### src/rtl/grf_wb_arbiter_if.sv
// grf_wb_arbiter_if: pipe/MDU producer inputs, GRF write port and hazard query of the write-side arbiter
interface grf_wb_arbiter_if #(parameter int AW = 2);
  logic          pipe_we;
  logic [4:0]    pipe_a3;
  logic [31:0]   pipe_wd;
  logic [31:0]   pipe_pc;
  logic          mdu_valid;
  logic          mdu_ready;
  logic [4:0]    mdu_a3;
  logic [31:0]   mdu_wd;
  logic [31:0]   mdu_pc;
  logic          grf_we;
  logic [4:0]    grf_a3;
  logic [31:0]   grf_wd;
  logic [31:0]   grf_pc;
  logic [AW:0]   q_count;
  logic [4:0]    qry_a;
  logic          qry_hit;
  modport master (
    output pipe_we, pipe_a3, pipe_wd, pipe_pc, mdu_valid, mdu_a3, mdu_wd, mdu_pc, qry_a,
    input  mdu_ready, grf_we, grf_a3, grf_wd, grf_pc, q_count, qry_hit
  );
  modport slave (
    input  pipe_we, pipe_a3, pipe_wd, pipe_pc, mdu_valid, mdu_a3, mdu_wd, mdu_pc, qry_a,
    output mdu_ready, grf_we, grf_a3, grf_wd, grf_pc, q_count, qry_hit
  );
endinterface

### src/rtl/grf_wb_arbiter.sv
// grf_wb_arbiter: merges W-stage writes and a FIFO-buffered MDU result stream onto the GRF write port
module grf_wb_arbiter #(
  parameter int DEPTH = 4,
  parameter int AW    = 2
) (
  input logic clk,
  input logic reset,
  grf_wb_arbiter_if.slave bus
);
  logic [4:0]    q_a3 [DEPTH];
  logic [31:0]   q_wd [DEPTH];
  logic [31:0]   q_pc [DEPTH];
  logic [DEPTH-1:0] live;
  logic [AW-1:0] head, tail;
  logic [AW:0]   count;
  logic          pipe_sel, push, enq, pop, hit;
  assign pipe_sel = bus.pipe_we && bus.pipe_a3 != 5'd0;
  assign bus.mdu_ready = !reset && count != (AW+1)'(DEPTH);
  assign push = bus.mdu_valid && bus.mdu_ready;
  assign enq = push && bus.mdu_a3 != 5'd0;
  assign pop = !pipe_sel && count != '0;
  assign bus.q_count = count;
  always_comb begin
    hit = 1'b0;
    for (int i = 0; i < DEPTH; i++)
      hit = hit | (live[i] && q_a3[i] == bus.qry_a);
    bus.qry_hit = bus.qry_a != 5'd0 && hit;
  end
  always_ff @(posedge clk) begin
    if (reset) begin
      live <= '0;
      head <= '0;
      tail <= '0;
      count <= '0;
      bus.grf_we <= 1'b0;
      bus.grf_a3 <= '0;
      bus.grf_wd <= '0;
      bus.grf_pc <= '0;
    end else begin
      // a pipeline write is newer than anything queued for the same register
      for (int i = 0; i < DEPTH; i++)
        if (pipe_sel && q_a3[i] == bus.pipe_a3) live[i] <= 1'b0;
      if (pop) begin
        live[head] <= 1'b0;
        head <= head + 1'b1;
      end
      if (enq) begin
        q_a3[tail] <= bus.mdu_a3;
        q_wd[tail] <= bus.mdu_wd;
        q_pc[tail] <= bus.mdu_pc;
        live[tail] <= !(pipe_sel && bus.mdu_a3 == bus.pipe_a3);
        tail <= tail + 1'b1;
      end
      count <= count + (AW+1)'(enq) - (AW+1)'(pop);
      bus.grf_we <= pipe_sel || (pop && live[head]);
      bus.grf_a3 <= pipe_sel ? bus.pipe_a3 : (pop && live[head]) ? q_a3[head] : 5'd0;
      bus.grf_wd <= pipe_sel ? bus.pipe_wd : (pop && live[head]) ? q_wd[head] : 32'd0;
      bus.grf_pc <= pipe_sel ? bus.pipe_pc : (pop && live[head]) ? q_pc[head] : 32'd0;
    end
  end
endmodule

### src/flat_wrapper.sv
// flat-port wrapper written by rule: the top's interface ports become plain ports
module grf_wb_arbiter_flat 
#(
  parameter int DEPTH = 4,
  parameter int AW    = 2
)
  (clk, reset, bus_pipe_we, bus_pipe_a3, bus_pipe_wd, bus_pipe_pc, bus_mdu_valid, bus_mdu_a3, bus_mdu_wd, bus_mdu_pc, bus_qry_a, bus_mdu_ready, bus_grf_we, bus_grf_a3, bus_grf_wd, bus_grf_pc, bus_q_count, bus_qry_hit);
  grf_wb_arbiter_if #(.AW(AW)) bus_i ();
  input logic clk;
  input logic reset;
  input wire logic [$bits(bus_i.pipe_we)-1:0] bus_pipe_we;
  input wire logic [$bits(bus_i.pipe_a3)-1:0] bus_pipe_a3;
  input wire logic [$bits(bus_i.pipe_wd)-1:0] bus_pipe_wd;
  input wire logic [$bits(bus_i.pipe_pc)-1:0] bus_pipe_pc;
  input wire logic [$bits(bus_i.mdu_valid)-1:0] bus_mdu_valid;
  input wire logic [$bits(bus_i.mdu_a3)-1:0] bus_mdu_a3;
  input wire logic [$bits(bus_i.mdu_wd)-1:0] bus_mdu_wd;
  input wire logic [$bits(bus_i.mdu_pc)-1:0] bus_mdu_pc;
  input wire logic [$bits(bus_i.qry_a)-1:0] bus_qry_a;
  output wire logic [$bits(bus_i.mdu_ready)-1:0] bus_mdu_ready;
  output wire logic [$bits(bus_i.grf_we)-1:0] bus_grf_we;
  output wire logic [$bits(bus_i.grf_a3)-1:0] bus_grf_a3;
  output wire logic [$bits(bus_i.grf_wd)-1:0] bus_grf_wd;
  output wire logic [$bits(bus_i.grf_pc)-1:0] bus_grf_pc;
  output wire logic [$bits(bus_i.q_count)-1:0] bus_q_count;
  output wire logic [$bits(bus_i.qry_hit)-1:0] bus_qry_hit;
  assign bus_i.pipe_we = bus_pipe_we;
  assign bus_i.pipe_a3 = bus_pipe_a3;
  assign bus_i.pipe_wd = bus_pipe_wd;
  assign bus_i.pipe_pc = bus_pipe_pc;
  assign bus_i.mdu_valid = bus_mdu_valid;
  assign bus_i.mdu_a3 = bus_mdu_a3;
  assign bus_i.mdu_wd = bus_mdu_wd;
  assign bus_i.mdu_pc = bus_mdu_pc;
  assign bus_i.qry_a = bus_qry_a;
  assign bus_mdu_ready = bus_i.mdu_ready;
  assign bus_grf_we = bus_i.grf_we;
  assign bus_grf_a3 = bus_i.grf_a3;
  assign bus_grf_wd = bus_i.grf_wd;
  assign bus_grf_pc = bus_i.grf_pc;
  assign bus_q_count = bus_i.q_count;
  assign bus_qry_hit = bus_i.qry_hit;
  grf_wb_arbiter #(.DEPTH(DEPTH), .AW(AW)) u_core (.clk(clk), .reset(reset), .bus(bus_i));
endmodule
### config.mk
export PLATFORM = asap7
export DESIGN_NAME = grf_wb_arbiter_flat
export DESIGN_NICKNAME = d
export VERILOG_FILES = /design/src/rtl/grf_wb_arbiter_if.sv /design/src/rtl/grf_wb_arbiter.sv /design/src/flat_wrapper.sv
export SDC_FILE = /design/constraint.sdc
export NUM_CORES = 1
export LEC_CHECK = 0
export ABC_CLOCK_PERIOD_IN_PS = 968
export BUFFER_PORTS_ARGS = -buffer_cell BUFx4_ASAP7_75t_R
export CORE_AREA = 1 1 20.3 20.5
export CORNER = TC
export CTS_BUF_LIST = BUFx4_ASAP7_75t_R BUFx8_ASAP7_75t_R BUFx16f_ASAP7_75t_R
export CTS_CLUSTER_SIZE = 25
export DETAILED_ROUTE_END_ITERATION = 12
export DIE_AREA = 0 0 21.3 21.5
export PLACE_DENSITY = 0.95
export SYNTH_ARGS = -nofsm -noshare
export SYNTH_HDL_FRONTEND = slang
export SYNTH_SLANG_ARGS = --single-unit
export TNS_END_PERCENT = 100
### constraint.sdc
# times in ps, capacitances in fF
create_clock -name clk -period 968 [get_ports clk]
set_input_delay 145.2 -clock clk [delete_from_list [all_inputs] [get_ports clk]]
set_output_delay 145.2 -clock clk [all_outputs]
set_load 0.5 [all_outputs]
==> summary by stage, run 1 <==
Logic synthesis
The fraction of the mapped netlist area in compound gates is 0.250. By area, the combinational part of the netlist is dominated by compound AO/OA/AOI/OAI gates. The mean post-synth cell area is 0.128 sq um.

The number of synthesized register bits is 359. The parity-gate share of the synthesized area counting xor and xnor cells is 0.0263. The fraction of the mapped netlist area in adder cells is 0.000883. The simple logic cell fraction of the synthesized area is 0.179.

The sequential fraction of the synthesis area is 0.453. In the synthesized netlist, the number of instances is 1808. The cell area that synthesis handed to floorplanning was 231 sq um. After synthesis, the netlist uses 36 different library cells. The net count after synthesis is 1956.

The count of warnings emitted by yosys is 1.

Global route
For this run, global-route usage on M4 was measured as 0.0396. The global routing usage summed across all routing layers is 0.120. The total grt overflow is 0.

The most used routing layer is M2. The number of global-route vias before repair is 14900. The first global-routing pass estimated 7280 microns of wire. The pin count of the biggest net entering global routing is 181. The fraction of M2 tracks used by global routing is 0.275.

In the global route stage, M3 resource usage came out at 0.242.

Power
The fraction of power consumed by combinational cells is 0.324. The sequential share of power is 0.467. VDD sags by at most 1.94 mV. The cell-internal power is 0.00125 W. The power per standard cell area is 6780 nW/um^2.

The total net switching power is 0.000510 W. The power after layout is 0.00176 W. Of the total power, the share spent switching nets is 0.289. The analysis attributes to cell leakage a power of 233 nW. The share of total power dissipated in the clock network is 0.209.

Timing
The number of pins with negative max-slew slack in the final report is 0. Setup repair after global routing left no endpoint under its margin. In the final timing run, aggregate negative setup slack is 0 ps. The relative max-transition margin is 0.181.

The setup violation total in the final timing report is 0. Across all setup checks in the final design, the least slack found is 471 ps. Static timing analysis puts the maximum clock frequency at 2010 MHz. At the pin with the least slew margin, the transition time is 262 ps.

The clock skew after layout is 8.13 ps. Of the available clock period, the critical path in the final layout requires 0.514. After layout, the minimum clock period comes to 497 ps. The number of hold violations in the final report is 0.

Drt
The first TritonRoute pass finished after 4 iterations. In the routed design, unresolved DRC markers number 0. The count of nets left with antenna violations once routing finished came out at 0. The detail-routed net length per standard cell is 2.18 microns.

After detailed routing, the total wire length is 4620 microns. Dividing the detail-routed via count by the number of cells gives 7.45. The detailed router placed 15800 vias in this run. The number of DRC markers after the initial detailed-route iteration is 468.

Finish
The diode insertion count for antenna repair is 0. Once layout is complete, the cells apart from fillers number 2123. The top cell types in the final layout, fill and taps aside, are 415 x AO21x1_ASAP7_75t_R, 357 x DFFHQNx1_ASAP7_75t_R, 278 x NOR2x1_ASAP7_75t_R. The share of cells above drive strength 1 is 0.257. The share of the core filled with cells in the final layout is 0.705.

At the end of the flow, the number of nets in the layout was 2095. Relative to the synthesized area, the layout overhead comes to 12.4%. Leaving out fill and tap cells, the most frequent cell in the layout is AO21x1_ASAP7_75t_R.

Hold path
The origin of the worst min-delay path is u_core.q_wd[3][2]. The worst hold path was traced through 2 stages. The sink of the worst hold path is u_core.q_wd[3][2]. The path class of the lowest-slack min-delay path is flip-flop to flip-flop.

Worst setup path
The critical path goes through AO22x1 -> AO221x1 -> OR5x1 -> NAND2x1 -> OA21x2 -> BUFx4. Grouping stages by cell kind, the critical path spends the most delay in compound AO/OA/AOI/OAI gates. STA classifies the critical path startpoint as a flip-flop. The cell at the slowest stage of the critical path is DFFHQNx1_ASAP7_75t_R.

On the worst path, the slowest cell contributes a delay of 76 ps. The capture instance of the worst register-to-register path is u_core.live[0]. The worst setup path is of the flip-flop to output pin kind. In this run the worst path has a maximum fanout of 5. For the worst setup path, the data arrival time is 352 ps. The worst register-to-register path has a setup slack of 487 ps. In this run the critical register-to-register path is launched from u_core.bus.q_count[1]. The data required time at the worst endpoint is 823 ps.

The count of buffer and inverter cells on the critical path is 1. The worst reg2reg path depth is 7. STA classifies the critical path endpoint as an output pin.

Floorplan
The vertical extent of the die is 21.5 microns. The initial utilization of the core area, before any placement, comes to 0.628. The floorplan has 71 rows. The core region is 369 sq um.

Measured along the x axis, the die boundary spans 21.3 microns. During I/O placement, the number of pins put on the boundary was 222. The die outline area is 458 sq um.

Placement
The global placer's final weighted congestion is 0.596. The total half-perimeter wirelength after legalization and detailed placement is 2840 microns. The placed cell count is 2044. Buffers placed on the I/O ports in this run total 221. Timing analysis after detailed placement gives a worst setup slack of 377 ps.

CTS
The tree is rooted in a BUFx4_ASAP7_75t_R. The clock tree synthesis step divided the H-tree into 2 levels. Post-CTS timing repair inserted 0 buffers for setup.

The number of gates resized after CTS is 0. The number of buffers added by the clock tree synthesis step is 42. The number of buffers on the longest clock path is 3. The TritonCTS clock tree is built. In this run, post-CTS hold repair placed 0 buffers. Clock-pin slew was measured on the worst setup and hold paths at 16 ps. The later pin in the worst-skew pair is clocked with a latency of 100 ps.

Counting every sink on the clock net gives 359.

Job
The tool flagged a number of max-cap violations equal to 0.

Run status
The flow ran to the end, and the final reports show no timing, DRC or antenna violations.
cells in the mapped netlist (all sizes together):
cell type | instances | area share
AO221 | 2 | 0.0013
AO22 | 67 | 0.042
BUF | 141 | 0.050
INV | 222 | 0.042
AND3 | 73 | 0.028
AO32 | 8 | 0.0040
NAND2 | 78 | 0.030
OA21 | 9 | 0.0040
AOI22 | 1 | 0.00063
AND4 | 7 | 0.0032
OR5 | 5 | 0.0025
OA211 | 72 | 0.036
NOR3 | 2 | 0.0014
XOR2 | 17 | 0.012
OR4 | 6 | 0.0026
OAI22 | 2 | 0.0013
AND2 | 6 | 0.0023
OR3 | 7 | 0.0026
XNOR2 | 21 | 0.015
AO21 | 415 | 0.16
OAI21 | 2 | 0.0010
NOR2 | 278 | 0.11
OR2 | 2 | 0.00076
DFFHQN | 359 | 0.45
OA222 | 2 | 0.0015
AND5 | 1 | 0.00050
AOI21 | 2 | 0.0010
FA | 1 | 0.00088
registers in the layout (all words and copies together) (netlist names), named ones only:
name	cells
u_core.q_pc	128
u_core.q_wd	128
u_core.bus.grf_pc	32
u_core.bus.grf_wd	32
u_core.q_a3	20
u_core.bus.grf_a3	5
u_core.live	4
u_core.bus.q_count	3
u_core.head	2
u_core.tail	2
u_core.bus.grf_we	1
power groups by stage:
stage | Clock, W | Combinational, W | Sequential (W)
6_report | 0.000368 | 0.000570 | 0.000824
5_1_grt | 0.000384 | 0.000599 | 0.000832
4_1_cts | 0.000370 | 0.000568 | 0.000823
3_3_place_gp | 0 | 0.000555 | 0.000834
3_5_place_dp | 0 | 0.000564 | 0.000837
2_1_floorplan | 0 | 0.000504 | 0.000822
area by class of cell:
type	instances	area [sq um]
Fill cell	1721	109
Sequential cell	359	105
Multi-Input combinational cell	1086	105
Clock inverter	7	0.408
Tap cell	142	4.14
Clock buffer	71	11.0
Inverter	222	9.78
Timing Repair Buffer	236	24.6
how the worst max path moves through the flow:
stage	startpoint	to	slack [ps]	depth (start not counted)
2_1_floorplan	bus_qry_a[3]	bus_qry_hit	516	6
3_3_place_gp	bus_mdu_a3[4]	u_core.bus.q_count[2]	381	10
3_5_place_dp	bus_mdu_a3[4]	u_core.bus.q_count[2]	377	10
4_1_cts	u_core.q_a3[1][3]	bus_qry_hit	471	6
5_1_grt	u_core.q_a3[1][3]	bus_qry_hit	462	6
6_report	u_core.q_a3[1][3]	bus_qry_hit	471	6
through the flow:
| stage | hold WS [ps] | area [sq um] |
|---|---|---|
| final | 65.4 | 260 |
| after detailed placement | 64.9 | 248 |
| after global placement | 64.8 | 248 |
| after global routing | 64.3 | 260 |
| after floorplan | 63.6 | 231 |
| after CTS | 65.5 | 260 |
cells by family (layout without fill, tap and decap cells):
logic type               Yosys count  in the layout
AO/OA/AOI/OAI                    582            582
XOR/XNOR                          38             38
adder cells (fa/ha/maj)            1              1
buffers and inverters            363            536
flip-flops                       359            359
AND/OR/NAND/NOR                  465            465
worst min-delay path, stage by stage, from the launching register on:
cell,delay (ps)
DFFHQNx1_ASAP7_75t_R,48
INVx1_ASAP7_75t_R,10
AO21x1_ASAP7_75t_R,21
routing by layer:
| layer | routed length, microns | part of all wire |
|---|---|---|
| M7 | 0 | 0 |
| M6 | 0 | 0 |
| M3 | 2190 | 0.47 |
| M2 | 1620 | 0.35 |
| M4 | 615 | 0.13 |
| M5 | 194 | 0.042 |
Note: power is estimated with default switching activity, not from simulation.
==> inputs of run 2 (changes only) <==
ABC_CLOCK_PERIOD_IN_PS = 436   (was 968)
CORE_AREA = 1 1 22 22.2   (was 1 1 20.3 20.5)
DIE_AREA = 0 0 23 23.2   (was 0 0 21.3 21.5)
PLACE_DENSITY = 0.87   (was 0.95)
clock period = 436 ps   (was 968 ps; I/O delays follow)
==> run 2 against run 1 <==
Cell count increased by 8.7%. Clock skew decreased by 0.46 ps. Sequential power increased by 120%. Flip-flop and latch count unchanged. Sequential share of layout area decreased by 2.0 points. Final area increased by 5.3%. Clock power increased by 120%. Via count increased by 4.0%. Core utilization decreased by 8.5 points. Wire length increased by 5.1%. First-iteration DRC count decreased by 17%. Worst setup slack got worse by 450 ps.
==> summary by stage, run 2 (synthesis gave the netlist of run 1 again) <==
Finish
Relative to the synthesized area, the layout overhead comes to 18.3%. The total non-filler cell area in the finished layout was 274 sq um (+5.3%). The share of the core filled with cells in the final layout is 0.620 (-0.0853). The commonest non-fill, non-tap cell in the layout is AO21x1_ASAP7_75t_R. The fill cell total of the finished layout is 2022 (+17%).

The share of cells above drive strength 1 is 0.317 (+0.0595). The diode insertion count for antenna repair is 0 (unchanged). The layout net count is 2272 (+8.4%). In the final layout, the registers with the most flip-flops are u_core.q_pc: 128 flops, u_core.q_wd: 128 flops. The library cells used most frequently in the layout, excluding fill and tap cells, are 415 x AO21x1_ASAP7_75t_R, 356 x DFFHQNx1_ASAP7_75t_R, 278 x NOR2x1_ASAP7_75t_R.

Timing
The clock skew after layout is 7.67 ps (-0.457 ps). The worst-case setup margin in the final layout is 16.5 ps (-454 ps). The setup violation total in the final timing report is 0 (unchanged). The final critical-path required period is 419 ps. The number of hold violations in the final report is 0 (unchanged). The number of pins with negative max-slew slack in the final report is 0 (unchanged). The timing-limited maximum frequency is 2380 MHz. Setup repair after global routing left no endpoint under its margin.

The setup TNS is 0 ps (unchanged). Of the available clock period, the critical path in the final layout requires 0.962. The relative max-transition margin was 0.329 (+0.148). The transition time of the tightest slew-check pin is 215 ps (-47.2 ps).

Power
The worst IR drop on VDD came to 5.23 mV (+170%). The leakage dissipation is 248 nW (+6.5%). The power per standard cell area was 14400 nW/um^2 (+110%). The power after layout is 0.00394 W (+120%).

Global route
The number of global-route vias before repair is 15700 (+5.6%). The pin count of the biggest net entering global routing came to 83 (-54%). The global routing usage summed across all routing layers is 0.109 (-0.0111). The total grt overflow is 0 (unchanged). The first-pass GRT wire length was 7710 microns (+5.9%).

Floorplan
The core box area is 441 sq um (+20%). The row count came to 78 (+9.9%). The horizontal extent of the die was 23 microns (+8.0%). The starting density of the core is 0.524 (-0.103).

The top-level I/O count is 222 (unchanged). The vertical extent of the die is 23.2 microns (+7.9%). The die outline area was 534 sq um (+17%).

Worst setup path
The largest individual stage delay along the critical path comes from the cell DFFHQNx2_ASAP7_75t_R. The critical-path maximum fanout is 5 (unchanged). The kind of cell with the highest combined delay on the critical path is compound AO/OA/AOI/OAI gates. STA classifies the critical path endpoint as an output pin. The kind of launch point of the worst setup path is a flip-flop.

The critical path goes through AO22x1 -> AO221x1 -> OR5x1 -> NAND2x1 -> OA21x2 -> BUFx4. The data required time at the worst endpoint is 371 ps (-452 ps). The endpoint arrival time on the critical path is 354 ps (+2 ps). The count of buffer and inverter cells on the critical path is 1 (unchanged). The category of the critical setup timing path is flip-flop to output pin. The delay of the slowest cell on the worst path is 76 ps (about the same).

Placement
The global placer's final weighted congestion is 0.585 (-1.9%). The number of buffers inserted by port buffering is 221 (unchanged). The setup slack after placement is 31.5 ps (-345 ps).

The total half-perimeter wirelength after legalization and detailed placement is 3150 microns (+11%). The post-placement cell area came to 251 sq um (+1.2%).

Run status
The run finished with clean final reports.

Drt
The aggregate routed wire length is 4860 microns (+5.1%). The residual antenna-violating net count after detailed routing is 0 (unchanged). The first-pass iteration count of the detailed router is 6 (+2). The remaining routing DRC violations was 0 (unchanged). The via count is 16400 (+4.0%).

The per-cell via count in the routed design is 7.12 (-4.4%). The detail-routed net length per standard cell is 2.10 microns (-3.3%). The number of DRC markers after the initial detailed-route iteration is 389 (-17%).

CTS
TritonCTS built the clock tree. The root buffer cell chosen for the clock tree is BUFx4_ASAP7_75t_R. The number of buffers on the longest clock path is 3 (unchanged). The clock latency reported for the late side of the worst-skew pair is 101 ps (+2 ps). The number of sinks driven by the clock tree was 359 (unchanged). The maximum level of the CTS H-tree was 2 (unchanged). The clock transition time at the flip-flop clock pins of the worst setup and hold paths is 16 ps (about the same). The number of buffers added by the clock tree synthesis step was 44 (+4.8%).

Hold path
The path class of the lowest-slack min-delay path is primary input to flip-flop.

Job
The number of violations of the max-capacitance limit is 0 (unchanged).
[run 2: changes by cell type in the layout (fill, tap and decap cells not counted), moves of 3 or more]
cell / change
BUFx10_ASAP7_75t_R: +3
BUFx2_ASAP7_75t_R: +154
BUFx3_ASAP7_75t_R: +12
BUFx4_ASAP7_75t_R: -3
BUFx6f_ASAP7_75t_R: +7
[run 2: where the power goes]
group | switching, W | internal [W] | total (W) | leakage, nW
logic | 0.000525 | 0.000771 | 0.00130 | 153
clock network | 0.000340 | 0.000472 | 0.000812 | 14.8
registers | 0.000273 | 0.00156 | 0.00183 | 81.0
total | 0.00114 | 0.00280 | 0.00394 | 248
[run 2: path summary, 6_finish.rpt]
path	cells past startpoint	from	end	slack, ps
min reg2reg	2	u_core.q_pc[3][10]	u_core.q_pc[3][10]	65
min	3	bus_pipe_pc[1]	u_core.bus.grf_pc[1]	10
max	6	u_core.q_a3[1][3]	bus_qry_hit	17
max reg2reg	7	u_core.bus.q_count[1]	u_core.live[2]	49
[run 2: layer usage]
| metal | wire length (microns) | vias up | part of all wire | track usage |
|---|---|---|---|---|
| M2 | 1850 | 8675 | 0.38 | 0.250 |
| M7 | 0 | - | 0 | 0 |
| M3 | 2320 | 981 | 0.48 | 0.221 |
| M6 | 0 | 0 | 0 | 0 |
| M5 | 181 | 0 | 0.037 | 0.0294 |
| M4 | 503 | 185 | 0.10 | 0.0338 |
| M1 | - | 6593 | - | - |
[run 2: worst register-to-register path: stages, from the launching register on]
cell and delay (ps):
DFFHQNx1_ASAP7_75t_R 76, NAND2x1_ASAP7_75t_R 27, OA211x2_ASAP7_75t_R 44, BUFx3_ASAP7_75t_R 50, AND4x2_ASAP7_75t_R 52, BUFx10_ASAP7_75t_R 40, NOR3x1_ASAP7_75t_R 53, AO32x1_ASAP7_75t_R 37
[run 2: cell type report]
| class | instances | area, sq um | area share |
|---|---|---|---|
| inverters | 222 | 9.78 | 0.0358 |
| repair buffers | 411 | 38.0 | 0.139 |
| clock buffers | 68 | 10.8 | 0.0395 |
| clock inverters | 6 | 0.350 | 0.00128 |
| flip-flops and latches | 359 | 105 | 0.383 |
| well taps | 156 | 4.55 | 0.0166 |
| multi-input cells | 1086 | 105 | 0.385 |
[run 2: what timing repair did]
| action | 4_1_cts | 5_1_grt |
|---|---|---|
| setup buffers | 0 | 0 |
| hold endpoints to repair | 272 | 16 |
| endpoints found under the setup margin | 0 | 1 |
| resized for setup | 0 | 1 |
| hold buffers | 134 | 20 |
[run 2: through the flow]
| step | hold slack (ps) | cells |
|---|---|---|
| 3_5_place_dp | 64.9 | 2080 |
| 2_1_floorplan | 63.6 | 1808 |
| 3_3_place_gp | 64.8 | 2080 |
| 6_report | 10.3 | 2308 |
| 5_1_grt | 0.128 | 2308 |
| 4_1_cts | 0.145 | 2288 |
==> inputs of run 3 (changes only) <==
ABC_AREA = 1   (was default)
CORE_AREA = 1 1 22.6 22.8   (was 1 1 22 22.2)
DIE_AREA = 0 0 23.6 23.8   (was 0 0 23 23.2)
==> run 3 against run 2 <==
Non-clock buffer count decreased by 159. Synthesized cell count increased by 2.0%. Final area decreased by 0.52%. Hold slack got worse by 7.1 ps. Maximum frequency increased by 13%. Highest routed layer unchanged. Global-route usage decreased by 0.77 points. Sequential power decreased by 7%. First-iteration DRC count decreased by 24%. Cell count decreased by 6.9%. Via count decreased by 2.4%.
==> summary by stage, run 3 <==
Finish
The total non-filler cell area in the finished layout is 272 sq um (-0.52%). The share of cells above drive strength 1 came to 0.278 (-0.0387). The diode insertion count for antenna repair is 0 (unchanged). The top cell types in the final layout, fill and taps aside, are 361 x NAND2x1_ASAP7_75t_R, 357 x DFFHQNx1_ASAP7_75t_R, 346 x AO21x1_ASAP7_75t_R.

The final standard cell count with taps included and fillers excluded is 2148 (-6.9%). The commonest non-fill, non-tap cell in the layout is NAND2x1_ASAP7_75t_R. The layout net count was 2123 (-6.6%).

In the final layout, the registers with the most flip-flops are u_core.q_pc: 128 flops, u_core.q_wd: 128 flops. Relative to the synthesized area, the layout overhead comes to 11.1%.

Worst setup path
The critical path starts at u_core.q_a3[2][2]. The worst setup path is launched from a flip-flop. In this run the critical register-to-register path is captured at u_core.q_pc[3][10]. The critical-path maximum fanout is 4 (-1). The data required time at the worst endpoint was 371 ps (about the same).

The startpoint identified for the worst register-to-register timing path is u_core.bus.q_count[1]. STA classifies the critical path endpoint as an output pin. The endpoint arrival time on the critical path came to 305 ps (-49 ps). The worst reg2reg path depth is 6 (-1). The reg-to-reg setup timing slack is 71 ps (+22 ps). The setup path with the least slack is of type flip-flop to output pin.

CTS
The number of gates resized after CTS is 0 (unchanged). The number of sinks driven by the clock tree is 359 (unchanged). The maximum level of the CTS H-tree is 1 (-1). TritonCTS built the clock tree. The clock latency reported for the late side of the worst-skew pair was 93 ps (-9 ps).

The number of buffers added by the clock tree synthesis step came to 20 (-55%). The number of buffers on the longest clock path is 3 (unchanged). The number of buffers added for setup after CTS was 0 (unchanged). The cell at the root of the clock tree is BUFx8_ASAP7_75t_R.

The clock transition time at the flip-flop clock pins of the worst setup and hold paths came to 19 ps (+3 ps).

Floorplan
The die outline area is 562 sq um (+5.3%). The top-level I/O count is 222 (unchanged). The starting density of the core is 0.526 (+0.00210).

The core box area is 465 sq um (+5.5%). The vertical extent of the die was 23.8 microns (+2.6%). The row count is 80 (+2.6%). The horizontal extent of the die is 23.6 microns (+2.6%).

Drt
The residual antenna-violating net count after detailed routing is 0 (unchanged). The remaining routing DRC violations is 0 (unchanged). The routed length on M3 is 2340 microns (+0.95%). The sum of M4 wire segment lengths after detailed routing is 471 microns (-6.4%).

The detail-routed net length per standard cell came to 2.24 microns (+6.3%). The per-cell via count in the routed design is 7.47 (+4.9%). The number of DRC markers after the initial detailed-route iteration is 295 (-24%). The aggregate routed wire length is 4810 microns (-1.0%). The via count was 16000 (-2.4%). The detailed-routing wirelength on M2 came to 1810 microns (-2.4%). The first-pass iteration count of the detailed router is 4 (-2).

Global route
The global routing usage summed across all routing layers is 0.102 (-0.00773). The number of global-route vias before repair is 15100 (-4.1%). The total grt overflow is 0 (unchanged). The first-pass GRT wire length is 7590 microns (-1.6%).

The pin count of the biggest net entering global routing came to 139 (+67%).

Hold path
In this run the worst hold path is classified as primary input to flip-flop. The hold path depth is 2 (-1). The startpoint identified for the worst hold timing path is bus_mdu_pc[24].

The worst hold path terminates at u_core.q_pc[0][24].

Job
The number of violations of the max-capacitance limit is 0 (unchanged).

Power
The leakage dissipation came to 241 nW (-2.8%). The worst IR drop on VDD is 7.26 mV (+39%). The power after layout is 0.00373 W (-5.2%).

The power per standard cell area is 13700 nW/um^2 (-4.7%).

Timing
The clock skew after layout is 9.38 ps (+1.71 ps). The fraction of the cycle the final worst path needs is 0.850 (-0.112). Setup repair after global routing left no endpoint under its margin. The number of pins with negative max-slew slack in the final report is 0 (unchanged). The transition time of the tightest slew-check pin came to 261 ps (+46.6 ps). The final critical-path required period is 371 ps (-48.8 ps). The setup violation total in the final timing report came to 0 (unchanged).

The timing-limited maximum frequency is 2700 MHz (+13%). The number of hold violations in the final report is 0 (unchanged). The relative max-transition margin is 0.183 (-0.146). The setup TNS is 0 ps (unchanged).

Logic synthesis
The fraction of the mapped netlist area in adder cells is 0.000833 (-0.0000491). The number of standard cells after synthesis came to 1845 (+2.0%). The number of synthesized register bits is 359 (unchanged). The top cell type's share of synthesized area was 0.427 (-0.0252).

The biggest area consumer among synthesized cells is DFFHQNx1_ASAP7_75t_R. The fraction of the mapped netlist area in compound gates came to 0.255 (+0.00556). The count of warnings emitted by yosys is 1 (unchanged). Yosys attributes the largest share of cell area to DFFHQNx1_ASAP7_75t_R 43%, NAND2x1_ASAP7_75t_R 13%, AO21x1_ASAP7_75t_R 12%. The most frequently used flop master after synthesis is DFFHQNx1_ASAP7_75t_R. The commonest cells after synthesis are 361 x NAND2x1_ASAP7_75t_R, 359 x DFFHQNx1_ASAP7_75t_R, 346 x AO21x1_ASAP7_75t_R. The post-synthesis cell type count was 25 (-31%).

The async set or reset register ratio after synthesis is 0 (unchanged). The mean post-synth cell area was 0.133 sq um (+3.8%). The main combinational cell family by area after synthesis is compound AO/OA/AOI/OAI gates.

The sequential fraction of the synthesis area came to 0.427 (-0.0252). The net count after synthesis came to 1993 (+1.9%). The simple logic cell fraction of the synthesized area is 0.225 (+0.0463).

The netlist area before placement was 245 sq um (+5.9%). The most common cell in the synthesized netlist is NAND2x1_ASAP7_75t_R. The parity-gate share of the synthesized area counting xor and xnor cells is 0.0301 (+0.00377).

Placement
The total half-perimeter wirelength after legalization and detailed placement is 3090 microns (-1.9%). The post-placement cell area is 264 sq um (+5.2%). The global placer's final weighted congestion was 0.571 (-2.4%).

The placed cell count is 2109 (+1.4%). The number of buffers inserted by port buffering is 221 (unchanged).

Run status
The run finished with clean final reports.
[run 3: what timing repair did]
action | in CTS | in global routing
hold endpoints to repair | 2 | 2
setup endpoints to repair | 0 | 0
hold buffers | 2 | 2
[run 3: cells by family after synthesis]
| logic type | after synthesis |
|---|---|
| fa+ha+maj | 1 |
| buf+inv | 229 |
| xor+xnor | 46 |
| simple gates | 561 |
| flops | 359 |
| compound gates | 649 |
[run 3: per-layer routing]
layer | track usage | part of all wire | vias to the layer above
M7 | 0 | 0 | -
M6 | 0 | 0 | 0
M5 | 0.0251 | 0.039 | 0
M4 | 0.0241 | 0.098 | 158
M3 | 0.212 | 0.49 | 835
M2 | 0.233 | 0.38 | 8721
M1 | - | - | 6324
[run 3: final cells by class]
class	instances	area (sq um)
multi-input combinational	1257	125
timing repair buffer	252	26.2
fill	2234	193
clock buffer	23	6.58
tap	160	4.67
inverter	85	3.81
clock inverter	12	1.04
sequential	359	105
[run 3: power by group]
part	total, W	internal (W)	switching [W]	leakage, nW
sequential	0.00170	0.00149	0.000210	80.1
combinational	0.00137	0.000743	0.000629	150
clock	0.000664	0.000327	0.000336	11.1
[run 3: stage by stage]
stage	hold WS (ps)	utilization	setup WS, ps
finish	3.19	0.585	65.3
global route	0.0911	0.585	53.3
CTS	0.344	0.585	63.6
detailed placement	64.4	0.568	71.2
global placement	64.6	0.568	74.6
floorplan	63.4	-	90.2
[run 3: worst max-delay path by stage]
stage and end:
2_1_floorplan u_core.bus.q_count[2], 3_3_place_gp u_core.bus.q_count[2], 3_5_place_dp u_core.bus.q_count[2], 4_1_cts bus_qry_hit, 5_1_grt bus_qry_hit, 6_report bus_qry_hit
[run 3: critical path: stages (launching register included)]
cell and delay, ps:
DFFHQNx1_ASAP7_75t_R 70, XNOR2x2_ASAP7_75t_R 44, OR3x1_ASAP7_75t_R 33, NOR2x1_ASAP7_75t_R 16, NOR2x1_ASAP7_75t_R 16, AOI21x1_ASAP7_75t_R 12
BUFx4_ASAP7_75t_R 24
